File: config.mk
export PLATFORM = asap7
export DESIGN_NAME = secret_key_loader
export DESIGN_NICKNAME = d
export VERILOG_FILES = /design/src/rtl/lwr_prf_pkg.sv /design/src/rtl/secret_key_loader.sv
export SDC_FILE = /design/constraint.sdc
export NUM_CORES = 1
export LEC_CHECK = 0
export BUFFER_PORTS_ARGS = -buffer_cell BUFx2_ASAP7_75t_R
export CORE_UTILIZATION = 25
export CORNER = WC
export CTS_CLUSTER_DIAMETER = 40
export DETAILED_ROUTE_END_ITERATION = 6
export GPL_ROUTABILITY_DRIVEN = 0
export SETUP_SLACK_MARGIN = 30.0
export SLEW_MARGIN = 30
export SYNTH_ARGS = -nofsm -noshare
export SYNTH_HDL_FRONTEND = slang
export SYNTH_SLANG_ARGS = --single-unit
export TNS_END_PERCENT = 10
File: constraint.sdc
# times in ps, capacitances in fF
create_clock -name clk -period 510 [get_ports clk]
set_input_delay 25.5 -clock clk [delete_from_list [all_inputs] [get_ports clk]]
set_output_delay 25.5 -clock clk [all_outputs]
set_load 2 [all_outputs]
File: src/rtl/lwr_prf_pkg.sv
// Shared constants and types for the LWR PRF key path.
// Used by the key ROM, the run-time key loader and the PRF core.
package lwr_prf_pkg;

  localparam int N_LWR_DFLT  = 445;
  localparam int BYTE_W_DFLT = 8;

  function automatic int key_bytes(input int n_bits, input int beat_w);
    return (n_bits + beat_w - 1) / beat_w;
  endfunction

  localparam int KEY_BYTES_DFLT = key_bytes(N_LWR_DFLT, BYTE_W_DFLT);
  localparam int KEY_ADDR_W     = $clog2(N_LWR_DFLT);

  typedef enum logic [1:0] {
    IDLE  = 2'd0,
    LOAD  = 2'd1,
    READY = 2'd2
  } loader_state_e;

endpackage

File: src/rtl/secret_key_loader.sv
// Run-time provisioned LWR secret key: byte-stream loader, zeroize, and the
// same single-bit read port as the fixed key ROM so it can replace it directly.
module secret_key_loader
  import lwr_prf_pkg::*;
#(
  parameter int N_LWR  = N_LWR_DFLT,
  parameter int BYTE_W = BYTE_W_DFLT
) (
  input  logic                     clk,
  input  logic                     rst,
  input  logic                     zeroize,
  input  logic                     start,
  input  logic [BYTE_W-1:0]        in_data,
  input  logic                     in_valid,
  output logic                     in_ready,
  output logic                     busy,
  output logic                     key_valid,
  input  logic [$clog2(N_LWR)-1:0] addr,
  output logic                     key_bit
);

  localparam int KEY_BYTES = key_bytes(N_LWR, BYTE_W);
  localparam int CNT_W     = (KEY_BYTES > 1) ? $clog2(KEY_BYTES) : 1;
  localparam int PAD_W     = KEY_BYTES * BYTE_W;
  localparam int PAD_IDX_W = $clog2(PAD_W);
  localparam int ADDR_W    = $clog2(N_LWR);

  loader_state_e          state_r;
  loader_state_e          state_nxt_s;
  logic [CNT_W-1:0]       byte_cnt_r;
  logic [CNT_W-1:0]       byte_cnt_nxt_s;
  logic [N_LWR-1:0]       key_r;
  logic [N_LWR-1:0]       key_nxt_s;
  logic [PAD_W-1:0]       key_pad_s;
  logic [PAD_IDX_W-1:0]   wr_base_s;
  logic                   xfer_s;

  // State, counter and key register with synchronous reset.
  always_ff @(posedge clk) begin
    if (rst) begin
      state_r    <= IDLE;
      byte_cnt_r <= '0;
      key_r      <= '0;
    end else begin
      state_r    <= state_nxt_s;
      byte_cnt_r <= byte_cnt_nxt_s;
      key_r      <= key_nxt_s;
    end
  end

  // Next-state logic: zeroize beats start, start beats a beat transfer.
  always_comb begin
    state_nxt_s    = state_r;
    byte_cnt_nxt_s = byte_cnt_r;
    key_nxt_s      = key_r;
    xfer_s         = in_valid && (state_r == LOAD);
    // Beat written into a byte-aligned shadow so the tail bits of the final
    // beat fall off the top instead of needing a per-bit range check.
    wr_base_s      = PAD_IDX_W'(byte_cnt_r) * PAD_IDX_W'(BYTE_W);
    key_pad_s      = '0;
    key_pad_s[N_LWR-1:0] = key_r;
    key_pad_s[wr_base_s +: BYTE_W] = in_data;
    if (zeroize) begin
      state_nxt_s    = IDLE;
      byte_cnt_nxt_s = '0;
      key_nxt_s      = '0;
    end else if (start) begin
      state_nxt_s    = LOAD;
      byte_cnt_nxt_s = '0;
      key_nxt_s      = '0;
    end else if (xfer_s) begin
      key_nxt_s = key_pad_s[N_LWR-1:0];
      if (byte_cnt_r == CNT_W'(KEY_BYTES - 1)) begin
        state_nxt_s    = READY;
        byte_cnt_nxt_s = '0;
      end else begin
        byte_cnt_nxt_s = byte_cnt_r + CNT_W'(1);
      end
    end else begin
      state_nxt_s = state_r;
    end
  end

  // Status decode and the gated read port.
  always_comb begin
    in_ready  = 1'b0;
    busy      = 1'b0;
    key_valid = 1'b0;
    key_bit   = 1'b0;
    case (state_r)
      LOAD: begin
        in_ready = 1'b1;
        busy     = 1'b1;
      end
      READY: begin
        key_valid = 1'b1;
      end
      IDLE: begin
        key_valid = 1'b0;
      end
      default: begin
        key_valid = 1'b0;
      end
    endcase
    if (key_valid && ({1'b0, addr} < (ADDR_W + 1)'(N_LWR))) begin
      key_bit = key_r[addr];
    end else begin
      key_bit = 1'b0;
    end
  end

endmodule

# Yosys cells after proc, flatten, opt, wreduce, memory -nomap -nowiden
# Index checks and enable logic that the tools add are counted.
[totals]
reg_bits = 453
inputBits = 22
output_inout_bits = 4
[classes]
magnitude_cmp = 2
muxes = 10
shifts = 2
n_eq_ne = 3
n_reduce_logical = 8
n_addsub = 2
[op_table]
columns = ["operator", "count"]
rows = [
  ["bitwise mux 448 bit", 1],
  ["variable shift 8 x 11 -> 448 bit (first input constant)", 1],
  ["indexed part select 8 x 11 -> 448 bit", 1],
  ["negation 9 -> 11 bit", 1],
  ["less-than comparator 9 x 10 -> 1 bit (second input constant)", 1],
  ["binary-select mux 1 bit (select 9 bit)", 1],
  ["less-than comparator 9 bit (second input constant)", 1],
  ["two-way mux 1 bit", 7],
  ["adder 6 x 1 -> 6 bit (second input constant)", 1],
  ["equality test 6 bit (second input constant)", 1],
  ["two-way mux 6 bit", 1],
  ["AND reduction 2 bit", 2],
  ["nonzero test 2 bit", 2],
  ["OR reduction 3 bit", 1],
  ["equality test 2 x 1 -> 1 bit (second input constant)", 1],
  ["equality test 2 bit (second input constant)", 1],
  ["logical AND 1 bit", 2],
  ["OR reduction 2 bit", 1],
]

# Longest topological paths before layout
# Gate-level depths: netlist of run 1.
[logic_depth]
word_depth = 4
mapped_depth = 11
depth_no_buf = 8

# Worst setup path after synthesis of run 1
# Ideal clock, no wire load.
[synth_path]
path_type = "register to register"
start = "register byte_cnt_r[3]"
end = "register key_r[119]"
period_less_slack_ps = 566.0
n_path_buf = 5
path_slack_ps = -56.0
arrival_ps = 539.1
path_stages_with_launch = 12
setup_time_ps = 26.8
t_required_ps = 483.2
cell_sequence = "DFFHQNx1 BUFx6f AND5x2 XNOR2x2 OR2x2 BUFx6f OR4x1 BUFx6f BUFx6f NAND2x1 OA211x2 BUFx6f"
[synth_via]
elab_chain_len = 3
elab_cells_between_ends = 4
[synth_lines]
columns = ["item", "line_no", "rtl"]
rows = [
  ["from (decl)", "secret_key_loader.sv:30", "logic [CNT_W-1:0] byte_cnt_r;"],
  ["from (signal assigned)", "secret_key_loader.sv:46", "byte_cnt_r <= byte_cnt_nxt_s;"],
  ["negation 9 -> 11 bit *", "secret_key_loader.sv:62", "key_pad_s[wr_base_s +: BYTE_W] = in_data;"],
  ["indexed part select 8 x 11 -> 448 bit / variable shift 8 x 11 -> 448 bit (equally long branches)", "secret_key_loader.sv:62", ""],
  ["bitwise mux 448 bit *", "secret_key_loader.sv:62", ""],
  ["to (signal assigned)", "secret_key_loader.sv:47", "key_r <= key_nxt_s;"],
  ["to (decl)", "secret_key_loader.sv:32", "logic [N_LWR-1:0] key_r;"],
]
# Mark *: on every way between the ends. The rest lies on a longest branch, timed or not.
# A chain may end at the register's enable or synchronous reset.

# Final worst setup path of run 1
[layout_path]
start = "register key_r[367]"
end = "output port key_bit"
[layout_via]
elab_chain_len = 3
[layout_lines]
columns = ["item", "line_no", "rtl"]
rows = [
  ["binary-select mux 1 bit (select 9 bit)", "secret_key_loader.sv:106", "key_bit = key_r[addr];"],
  ["two-way mux 1 bit (not written as such)", "secret_key_loader.sv:106", ""],
  ["two-way mux 1 bit", "secret_key_loader.sv:105", "if (key_valid && ({1'b0, addr} < (ADDR_W + 1)'(N_LWR))) begin"],
  ["to (decl)", "secret_key_loader.sv:19", "output logic key_bit"],
]
# Every way passes these cells. The select of a mux whose other input is x is not followed.

==> impl_results.md, run 1 <==
- XOR/XNOR share of the synthesized area: less than 1%
- Period minus WS final: approximately 700 ps
- Synthesized area per cell: approximately 0.12 um^2
- Pwr Density: roughly 4300 mW/mm^2
- Die Y: 40.4 um
- Share of layout cells above drive strength 1: 45.1%
- Vias in the first global route: approximately 22k
- Type of the worst min-delay path: in -> reg
- CTS Buf Count: 27
- Fin. Hold Viols: 0
- Placed cell area: approximately 360 um^2
- Fmax: approximately 1400 MHz
- Clock latency on the worst-skew pair: 144 ps
- IO Pins: 26
- Post-synthesis simple-gate area fraction: approximately a fifth
- DR vias: ~27k
- Fillers: around 6.1k
- Ys Warns: 1
- Inst Count DP: approximately 3.1k
- Pre-CTS setup slack: -94.8 ps
- # clock sinks: 453
- DRC viols: 0
- Routed Antenna Nets: 0
- Hold slack: 10.9 ps
- Mapped Area: approximately 370 um^2
- Syn nets: 3,080
- First-pass GRT wire length: between 10,000 and 15,000 um
- P&R area growth vs syn: 4.40%
- Worst Skew: 16.0 ps
- Core ar.: 0.00146 mm^2
- Critical path endpoint category: primary output
- Sequential fraction of the synthesis area: a little over a third
- Tot Pwr: between 1.5 and 2 mW
- Pin count of the biggest net entering global routing: 100
- Final core utilization: a little over a quarter
- Outcome: finished with violations
- Routed wire length: 9710 um
- Largest family of logic cells by synthesized area: compound AO/OA/AOI/OAI gates
- Max-slew violations: 0
- Leak pwr: around 5700 nW
- Setup violators final: 36
- Die Width: 40.4 um
- First-pass DRT Iterations: 5
- CTS max path bufs: 3
- Fin area: 384 um^2
- H-tree Lvls: 1
- Post-synthesis adder-cell area fraction: 0%
- Req. time, crit path: 485 ps
- Worst Tran Pin Value: approximately 230 ps
- Ant. Diodes: 0
- Crit path launch type: flop
- Maximum VDD drop: roughly 2.5 mV
- Ys async rst share: 0%
- Gr ovfl total: 0
- Slew headroom: ~29%
- Root Buffer: BUFx8
- Max_cap viols: 0
- RSZ-0062 raised after global routing: true
- DRT iter0 DRCs: 611
- Crit path max fanout: 2
- All-Layer GR Usage: slightly below 7%
- Fin nets: approximately 2.9k
- Final HPWL DP: approximately 6300 um
- CTS tree: built
- Distinct cells, synth: a little over 40
- Yosys reg bits: approximately 450
- Failing checks: setup timing
- Critical Path AT: about 670 ps
- Final Instance Count excl. Fillers: roughly 3.2k
- Top FF cell, synth: DFFHQNx1
- Compound-Gate Fraction of Synth Area: around a quarter
- Per-cell routed wire length: around 3 um
- Setup WS post-layout: -185 ps
- Post-Syn Instances: roughly 3k
- Cell Rows: ~140
- Starting Density: between 20 and 30%
- Port-buffer cells: 25
- Total die area: ~0.0016 mm^2
- Final period util: 136%
- CTS clk-pin slew, worst paths: 25 ps
- Setup TNS: -290 ps
- Setup CP Type: reg -> out
- Vias per cell: 8.30
[cell usage in the layout, fill, tap and decap left out, types with 39 or more instances in the layout]
| cell | netlist | routed |
|---|---|---|
| OR2x2 | 40 | 39 |
| NAND2x1 | 444 | 423 |
| AO21x1 | 186 | 186 |
| AND2x2 | 115 | 106 |
| BUFx3 | 83 | 49 |
| OR4x1 | 47 | 46 |
| INVx1 | 212 | 207 |
| DFFHQNx1 | 453 | 453 |
| OA21x2 | 59 | 59 |
| AND3x1 | 83 | 70 |
| BUFx2 | 541 | 210 |
| BUFx6f | 18 | 105 |
| NOR2x1 | 66 | 61 |
| OA211x2 | 546 | 546 |
[sequential cells by signal, indices dropped and copies added, names as in the netlist]
name        cells
byte_cnt_r      6
key_r         445
state_r         2
[cell families after synthesis]
logic type                count (synthesis)
buffers and inverters                   862
AOI/OAI and AO/OA                       865
DFF                                     453
xor gates and xnor gates                  6
and+or+nand+nor                         872
[worst max-delay path: stages (launching register included)]
cell and delay, ps:
DFFHQNx1 89, NAND2x1 18, OA211x2 54, OA21x2 37, OR4x1 63, AO33x2 69, OR3x1 55, AO221x1 50
OA31x2 54, BUFx6f 33
[layer usage]
metal	up-vias	global-route usage [%]	routed length (um)
M1	9718	-	-
M2	15045	17.3	3880
M3	1755	13.6	4690
M4	94	1.21	1030
M5	0	0.540	119
M6	0	0	0
M7	-	0	0
[power by group]
group          switching, mW  internal [mW]
registers           0.000162          0.829
clock network          0.313          0.394
logic                 0.0741         0.0504
[layout make-up]
type / instances / area [um^2] / share of cell area [%]
tap: 353 / 10.3 / 2.68
multi-input combinational: 1754 / 181 / 47.2
clock buffer: 40 / 11.7 / 3.05
clock inverter: 9 / 1.31 / 0.341
inverter: 214 / 9.52 / 2.48
timing repair buffer: 383 / 37.9 / 9.87
sequential: 453 / 132 / 34.4
[path summary, 6_finish.rpt]
check	end	slack, ps	cells after the start	start
min	state_r[0]	11	7	start
max	key_bit	-185	9	key_r[367]
max reg2reg	key_r[319]	-6	10	byte_cnt_r[2]
min reg2reg	key_r[435]	114	2	key_r[435]
[repair_timing]
action                     CTS  global route
cloned                       4            13
hold buffers                22             1
setup endpoints to repair  398           386
setup buffers                9            16
pin swaps                  111           113
gates resized for setup     88            55
hold endpoints to repair    52             1
[cells in the mapped netlist, types with 20 or more instances]
master	number	area, um^2
OR2x2	40	3.50
NOR2x1	66	5.77
INVx1	212	9.27
AOI211x1	21	3.67
OA211x2	546	63.7
AO32x1	25	2.92
AO21x1	186	16.3
AND3x1	83	7.26
OR4x1	47	4.80
DFFHQNx1	453	132
BUFx3	83	7.26
BUFx2	541	39.4
AND2x2	115	10.1
OA21x2	59	6.02
OR3x1	20	1.75
NAND2x1	444	38.8
AND4x1	34	3.47
No activity file was read; power rests on OpenSTA's default activity.
==> run 2: changes to the inputs <==
PLACE_DENSITY = 0.45   (was not set)
==> run 2 against run 1 <==
  * The flow still finishes with violations (setup timing)
  * Sequential share of layout area shrank 1.3 points
  * Clock skew grew 3.2 ps
  * Maximum frequency shrank 1.4%
  * Flip-flop and latch count is the same
  * Worst setup slack lost 10 ps
  * Register-to-register slack lost 25 ps
  * First-iteration DRC count grew 33%
  * Critical path type unchanged
==> impl_results.md, run 2 (synthesis results as in run 1) <==
- Outcome: finished with violations
- Failing checks: setup timing
- Pwr Density: ~4300 mW/mm^2
- Die Width: approximately 40 um
- Final period util: 138%
- Req. time, crit path: 485 ps
- Vias in the first global route: around 23k
- Root Buffer: BUFx8
- Setup WS post-layout: -195 ps
- Commonest cells after routing, fill and taps aside: 546 x OA211x2, 453 x DFFHQNx1, 399 x NAND2x1
- Fmax: approximately 1400 MHz
- Gr ovfl total: 0
- P&R area growth vs syn: 8.45%
- CTS Buf Count: 28
- RSZ-0062 raised after global routing: true
- Fin area: around 400 um^2
- Routed wire length: around 11,000 um
- Fin nets: between 2k and 3k
- IO Pins: 26
- Cell Rows: around 140
- Commonest non-fill, non-tap cell in the layout: OA211x2
- Critical path endpoint category: primary output
- Largest regs: key_r x445, byte_cnt_r x6, state_r x2
- Routed Antenna Nets: 0
- Max-slew violations: 0
- CTS max path bufs: 3
- Crit path max fanout: 2
- Setup violators final: approximately 180
- Leak pwr: between 6000 and 7000 nW
- Final core utilization: between 20% and 30%
- DRT iter0 DRCs: just over 800
- H-tree Lvls: 1
- Slew headroom: between 40 and 50%
- Worst Tran Pin Value: around 170 ps
- Per-cell routed wire length: ~3.3 um
- Period minus WS final: 705 ps
- Type of the worst min-delay path: in -> reg
- Maximum VDD drop: roughly 2.8 mV
- FF+latch area: roughly 130 um^2
- Critical Path AT: just under 700 ps
- Starting Density: around a quarter
- Worst Skew: ~19 ps
- Largest register FFs: ~450
- Setup TNS: -2636 ps
- Final HPWL DP: roughly 7300 um
- First-pass DRT Iterations: 7
- CTS clk-pin slew, worst paths: roughly 26 ps
- Biggest register: key_r
- Pin count of the biggest net entering global routing: 53
- # clock sinks: 453
- DR vias: 26.9k
- Fin. Hold Viols: 0
- Vias per cell: between 8 and 9
- Die Y: around 40 um
- Setup CP Type: reg -> out
- DRC viols: 0
- Port-buffer cells: 25
- Total die area: 0.00163 mm^2
- Placed cell area: 370 um^2
- All-Layer GR Usage: 7.64%
- Share of layout cells above drive strength 1: between 40% and 50%
- Max_cap viols: 0
- Clock latency on the worst-skew pair: between 150 and 200 ps
- Core ar.: 0.00146 mm^2
- Crit path launch type: flop
- Fillers: approximately 6.5k
- Ant. Diodes: 0
- Multi-input gate area: about 180 um^2
- First-pass GRT wire length: 15,100 um
- CTS tree: built
[run 2: cell type report]
class	instances	share of cell area [%]
sequential	453	33.1
clock buffer	46	3.32
tap	353	2.58
clock inverter	6	0.124
inverter	214	2.39
multi-input combinational	1749	45.7
timing repair buffer	531	12.8
[run 2: worst paths after layout]
kind                                     from          to  slack [ps]  cells after the start
worst max-delay path               key_r[301]     key_bit        -195                      9
worst min-delay path               in_data[7]  key_r[247]          10                      4
worst max register to register  byte_cnt_r[1]  key_r[136]         -32                     10
worst min register to register     key_r[433]  key_r[433]         113                      2
[run 2: stage by stage]
stage	std cells	hold slack, ps	setup slack [ps]	total power, mW
after floorplan	3058	35.7	-55.3	0.950
after global placement	3218	66.8	-110	0.989
after detailed placement	3220	66.4	-107	0.989
after CTS	3325	3.27	-200	1.73
after global routing	3352	1.59	-212	1.76
final	3352	9.95	-195	1.72
[run 2: worst max-delay path, stage by stage, from the launching register on]
cell and delay, ps:
DFFHQNx1 87, NAND2x1 18, OA211x2 56, OA21x2 37
OR4x1 63, AO33x2 65, OA211x2 53, AO221x1 59
OA31x2 59, BUFx6f 32
[run 2: what timing repair did]
item	4_1_cts	5_1_grt
hold buffers	27	0
endpoints found under the setup margin	412	398
hold endpoints to repair	79	0
pin swaps	235	178
setup buffers	20	17
gates resized for setup	136	95
cloned	6	8
[run 2: power by group]
group / switching [mW] / internal (mW)
sequential: 0.000125 / 0.829
clock: 0.318 / 0.439
combinational: 0.0772 / 0.0530
total: 0.395 / 1.32
[run 2: layer usage]
| metal | vias to the layer above | routed length, um | global-route usage (%) |
|---|---|---|---|
| M5 | 0 | 140 | 0.729 |
| M1 | 10003 | - | - |
| M6 | 0 | 0 | 0 |
| M2 | 15592 | 4890 | 19.8 |
| M3 | 1231 | 5200 | 15.3 |
| M7 | - | 0 | 0 |
| M4 | 85 | 683 | 1.19 |
==> run 3: changes to the inputs <==
CTS_BUF_LIST = BUFx8_ASAP7_75t_R   (was not set)
==> run 3 against run 2 <==
  * The flow still finishes with violations (setup timing)
  * Hold slack better by 1.2 ps
  * Clock-buffer cell count increased by 38
  * Final cell count up 1.4%
  * Clock skew fell by 10 ps
  * Flip-flop and latch count unchanged
  * Critical path depth unchanged
  * Routed wire length is 1.0% higher
  * Register-to-register slack gained 28 ps
  * Final area increased by 0.66%
  * Combinational power barely moved
  * Die area unchanged
  * Critical path type unchanged
  * Critical endpoint unchanged
  * Highest routed layer is now M6
==> impl_results.md, run 3 (synthesis results as in run 1) <==
- CTS Buf Count: just under 60
- Setup violators final: 5
- Die Width: ~40 um
- Pwr Density: between 4000 and 5000 mW/mm^2
- Leak pwr: roughly 6100 nW
- DRT iter0 DRCs: approximately 740
- Commonest non-fill, non-tap cell in the layout: OA211x2
- DRC viols: 0
- Fillers: between 6k and 7k
- Part of the power in registers: between 40% and 50%
- Crit path max fanout: 2
- # clock sinks: between 400 and 500
- Fmax: between 1000 and 1500 MHz
- Commonest cells after routing, fill and taps aside: 546 x OA211x2, 453 x DFFHQNx1, 395 x NAND2x1
- M2 wire length: ~5000 um
- Gr ovfl total: 0
- Final Instance Count excl. Fillers: approximately 3.4k
- First-pass GRT wire length: between 15,000 and 20,000 um
- Worst Skew: approximately 8.7 ps
- Final HPWL DP: around 7300 um
- M3 WL: between 5000 and 6000 um
- Period minus WS final: about 690 ps
- Vias in the first global route: between 20k and 25k
- Routed Antenna Nets: 0
- Crit path launch type: flop
- Critical path endpoint category: primary output
- Root Buffer: BUFx8
- CTS tree: built
- Final period util: 136%
- RSZ-0062 raised after global routing: true
- Type of the worst min-delay path: in -> reg
- Setup WS post-layout: -181 ps
- P_int: between 1 and 1.5 mW
- Switching share of power: between 20% and 30%
- All-Layer GR Usage: 7.70%
- Core ar.: around 0.0015 mm^2
- Slew headroom: between 40% and 50%
- H-tree Lvls: 2
- Hold slack: between 10 and 15 ps
- Inst Count DP: 3,220
- IO Pins: 26
- Combinational power share: under 10%
- First-pass DRT Iterations: 6
- Cell Rows: 141
- Clk network pwr share: between 40% and 50%
- Fin. Hold Viols: 0
- Die Y: slightly above 40 um
- Setup CP Type: reg -> out
- Net Switching: roughly 400 uW
- Setup TNS: -190 ps
- Total die area: 0.00163 mm^2
- Per-cell routed wire length: ~3.2 um
- P&R area growth vs syn: 9.17%
- DR WL M4: 735 um
- Req. time, crit path: 485 ps
- Port-buffer cells: 25
- Critical Path AT: 666 ps
- Slowest cell on the critical path: DFFHQNx1
- Starting Density: 25.2%
- Fin nets: just over 3k
- CTS max path bufs: 3
- Critical path, cell by cell: NAND2x1 -> OA211x2 -> OA21x2 -> OR4x1 -> AO33x2 -> OA211x2 -> AO221x1 -> OA31x2 -> BUFx6f
- Crit path top cell by count: OA211x2
- Pin count of the biggest net entering global routing: 53
- Max-slew violations: 0
- DR vias: about 27k
- Share of layout cells above drive strength 1: roughly half
- Biggest register: key_r
- Slowest stage delay, CP: a little under 90 ps
- Largest regs: key_r x445, byte_cnt_r x6, state_r x2
- Maximum VDD drop: about 1.5 mV
- Max_cap viols: 0
- CTS clk-pin slew, worst paths: 23 ps
- Ant. Diodes: 0
- Clock latency on the worst-skew pair: between 100 and 150 ps
- Failing checks: setup timing
- Outcome: finished with violations
- Routed wire length: about 11,000 um
- Worst Tran Pin Value: 174 ps
- Largest register FFs: approximately 450
- Vias per cell: 8.03
run 3: cell types whose count changed in the layout (fill, tap and decap cells not counted), moves of 4 or more:
cell | previous run | this run
AND3x2 | 8 | 4
AND3x4 | 9 | 15
BUFx10 | 8 | 1
BUFx16f | 26 | 0
BUFx24 | 6 | 0
BUFx3 | 81 | 68
BUFx4f | 17 | 9
BUFx6f | 110 | 121
BUFx8 | 4 | 85
INVx1 | 207 | 219
INVx2 | 4 | 10
NAND2x1 | 399 | 395
NAND2x2 | 57 | 62
run 3: final timing paths:
kind	endpoint	start	slack, ps	cells after the start
hold / removal	key_r[251]	in_data[3]	11	2
setup / recovery	key_bit	key_r[301]	-181	9
setup reg to reg	key_r[11]	byte_cnt_r[1]	-4	9
hold reg to reg	key_r[433]	key_r[433]	113	2
run 3: area by class of cell:
type / instances / area [um^2] / share of cell area [%]
Sequential cell: 453 / 132 / 32.9
Clock inverter: 21 / 1.09 / 0.272
Multi-Input combinational cell: 1750 / 184 / 45.7
Inverter: 214 / 9.55 / 2.38
Tap cell: 353 / 10.3 / 2.56
Clock buffer: 84 / 14.7 / 3.66
Timing Repair Buffer: 523 / 50.4 / 12.5
run 3: critical path, delay by kind of cell (launching register included):
family | cells | cell delay, ps
AOI/OAI and AO/OA | 6 | 329
DFF | 1 | 87
and+or+nand+nor | 2 | 81
buffers and inverters | 1 | 32
run 3: stage by stage:
step / total power, mW / setup slack, ps / area, um^2 / utilization, %
CTS: 1.73 / -187 / 396 / 27.1
finish: 1.72 / -181 / 402 / 27.5
floorplan: 0.950 / -55.3 / 370 / -
detailed placement: 0.989 / -107 / 370 / 25.3
global route: 1.77 / -199 / 402 / 27.5
global placement: 0.989 / -110 / 370 / 25.3
run 3: power by group through the flow:
stage | sequential, mW | clock, mW | combinational [mW]
2_1_floorplan | 0.859 | 0 | 0.0909
3_3_place_gp | 0.859 | 0 | 0.130
3_5_place_dp | 0.859 | 0 | 0.130
4_1_cts | 0.831 | 0.767 | 0.133
5_1_grt | 0.830 | 0.799 | 0.140
6_report | 0.831 | 0.759 | 0.134
run 3: per-layer routing:
| layer | vias up | global-route usage, % | share of wire (%) |
|---|---|---|---|
| M1 | 10074 | - | - |
| M2 | 15771 | 19.8 | 45 |
| M3 | 1283 | 15.2 | 47 |
| M4 | 137 | 1.37 | 6.7 |
| M5 | 4 | 0.978 | 1.5 |
| M6 | 0 | 0 | 0.018 |
| M7 | - | 0 | 0 |
run 3: what timing repair did:
action | 4_1_cts | 5_1_grt
hold buffers | 19 | 1
setup buffers | 22 | 12
gates cloned | 6 | 11
endpoints found under the setup margin | 405 | 374
hold endpoints to repair | 21 | 2
resized for setup | 159 | 80
pin swaps | 281 | 243
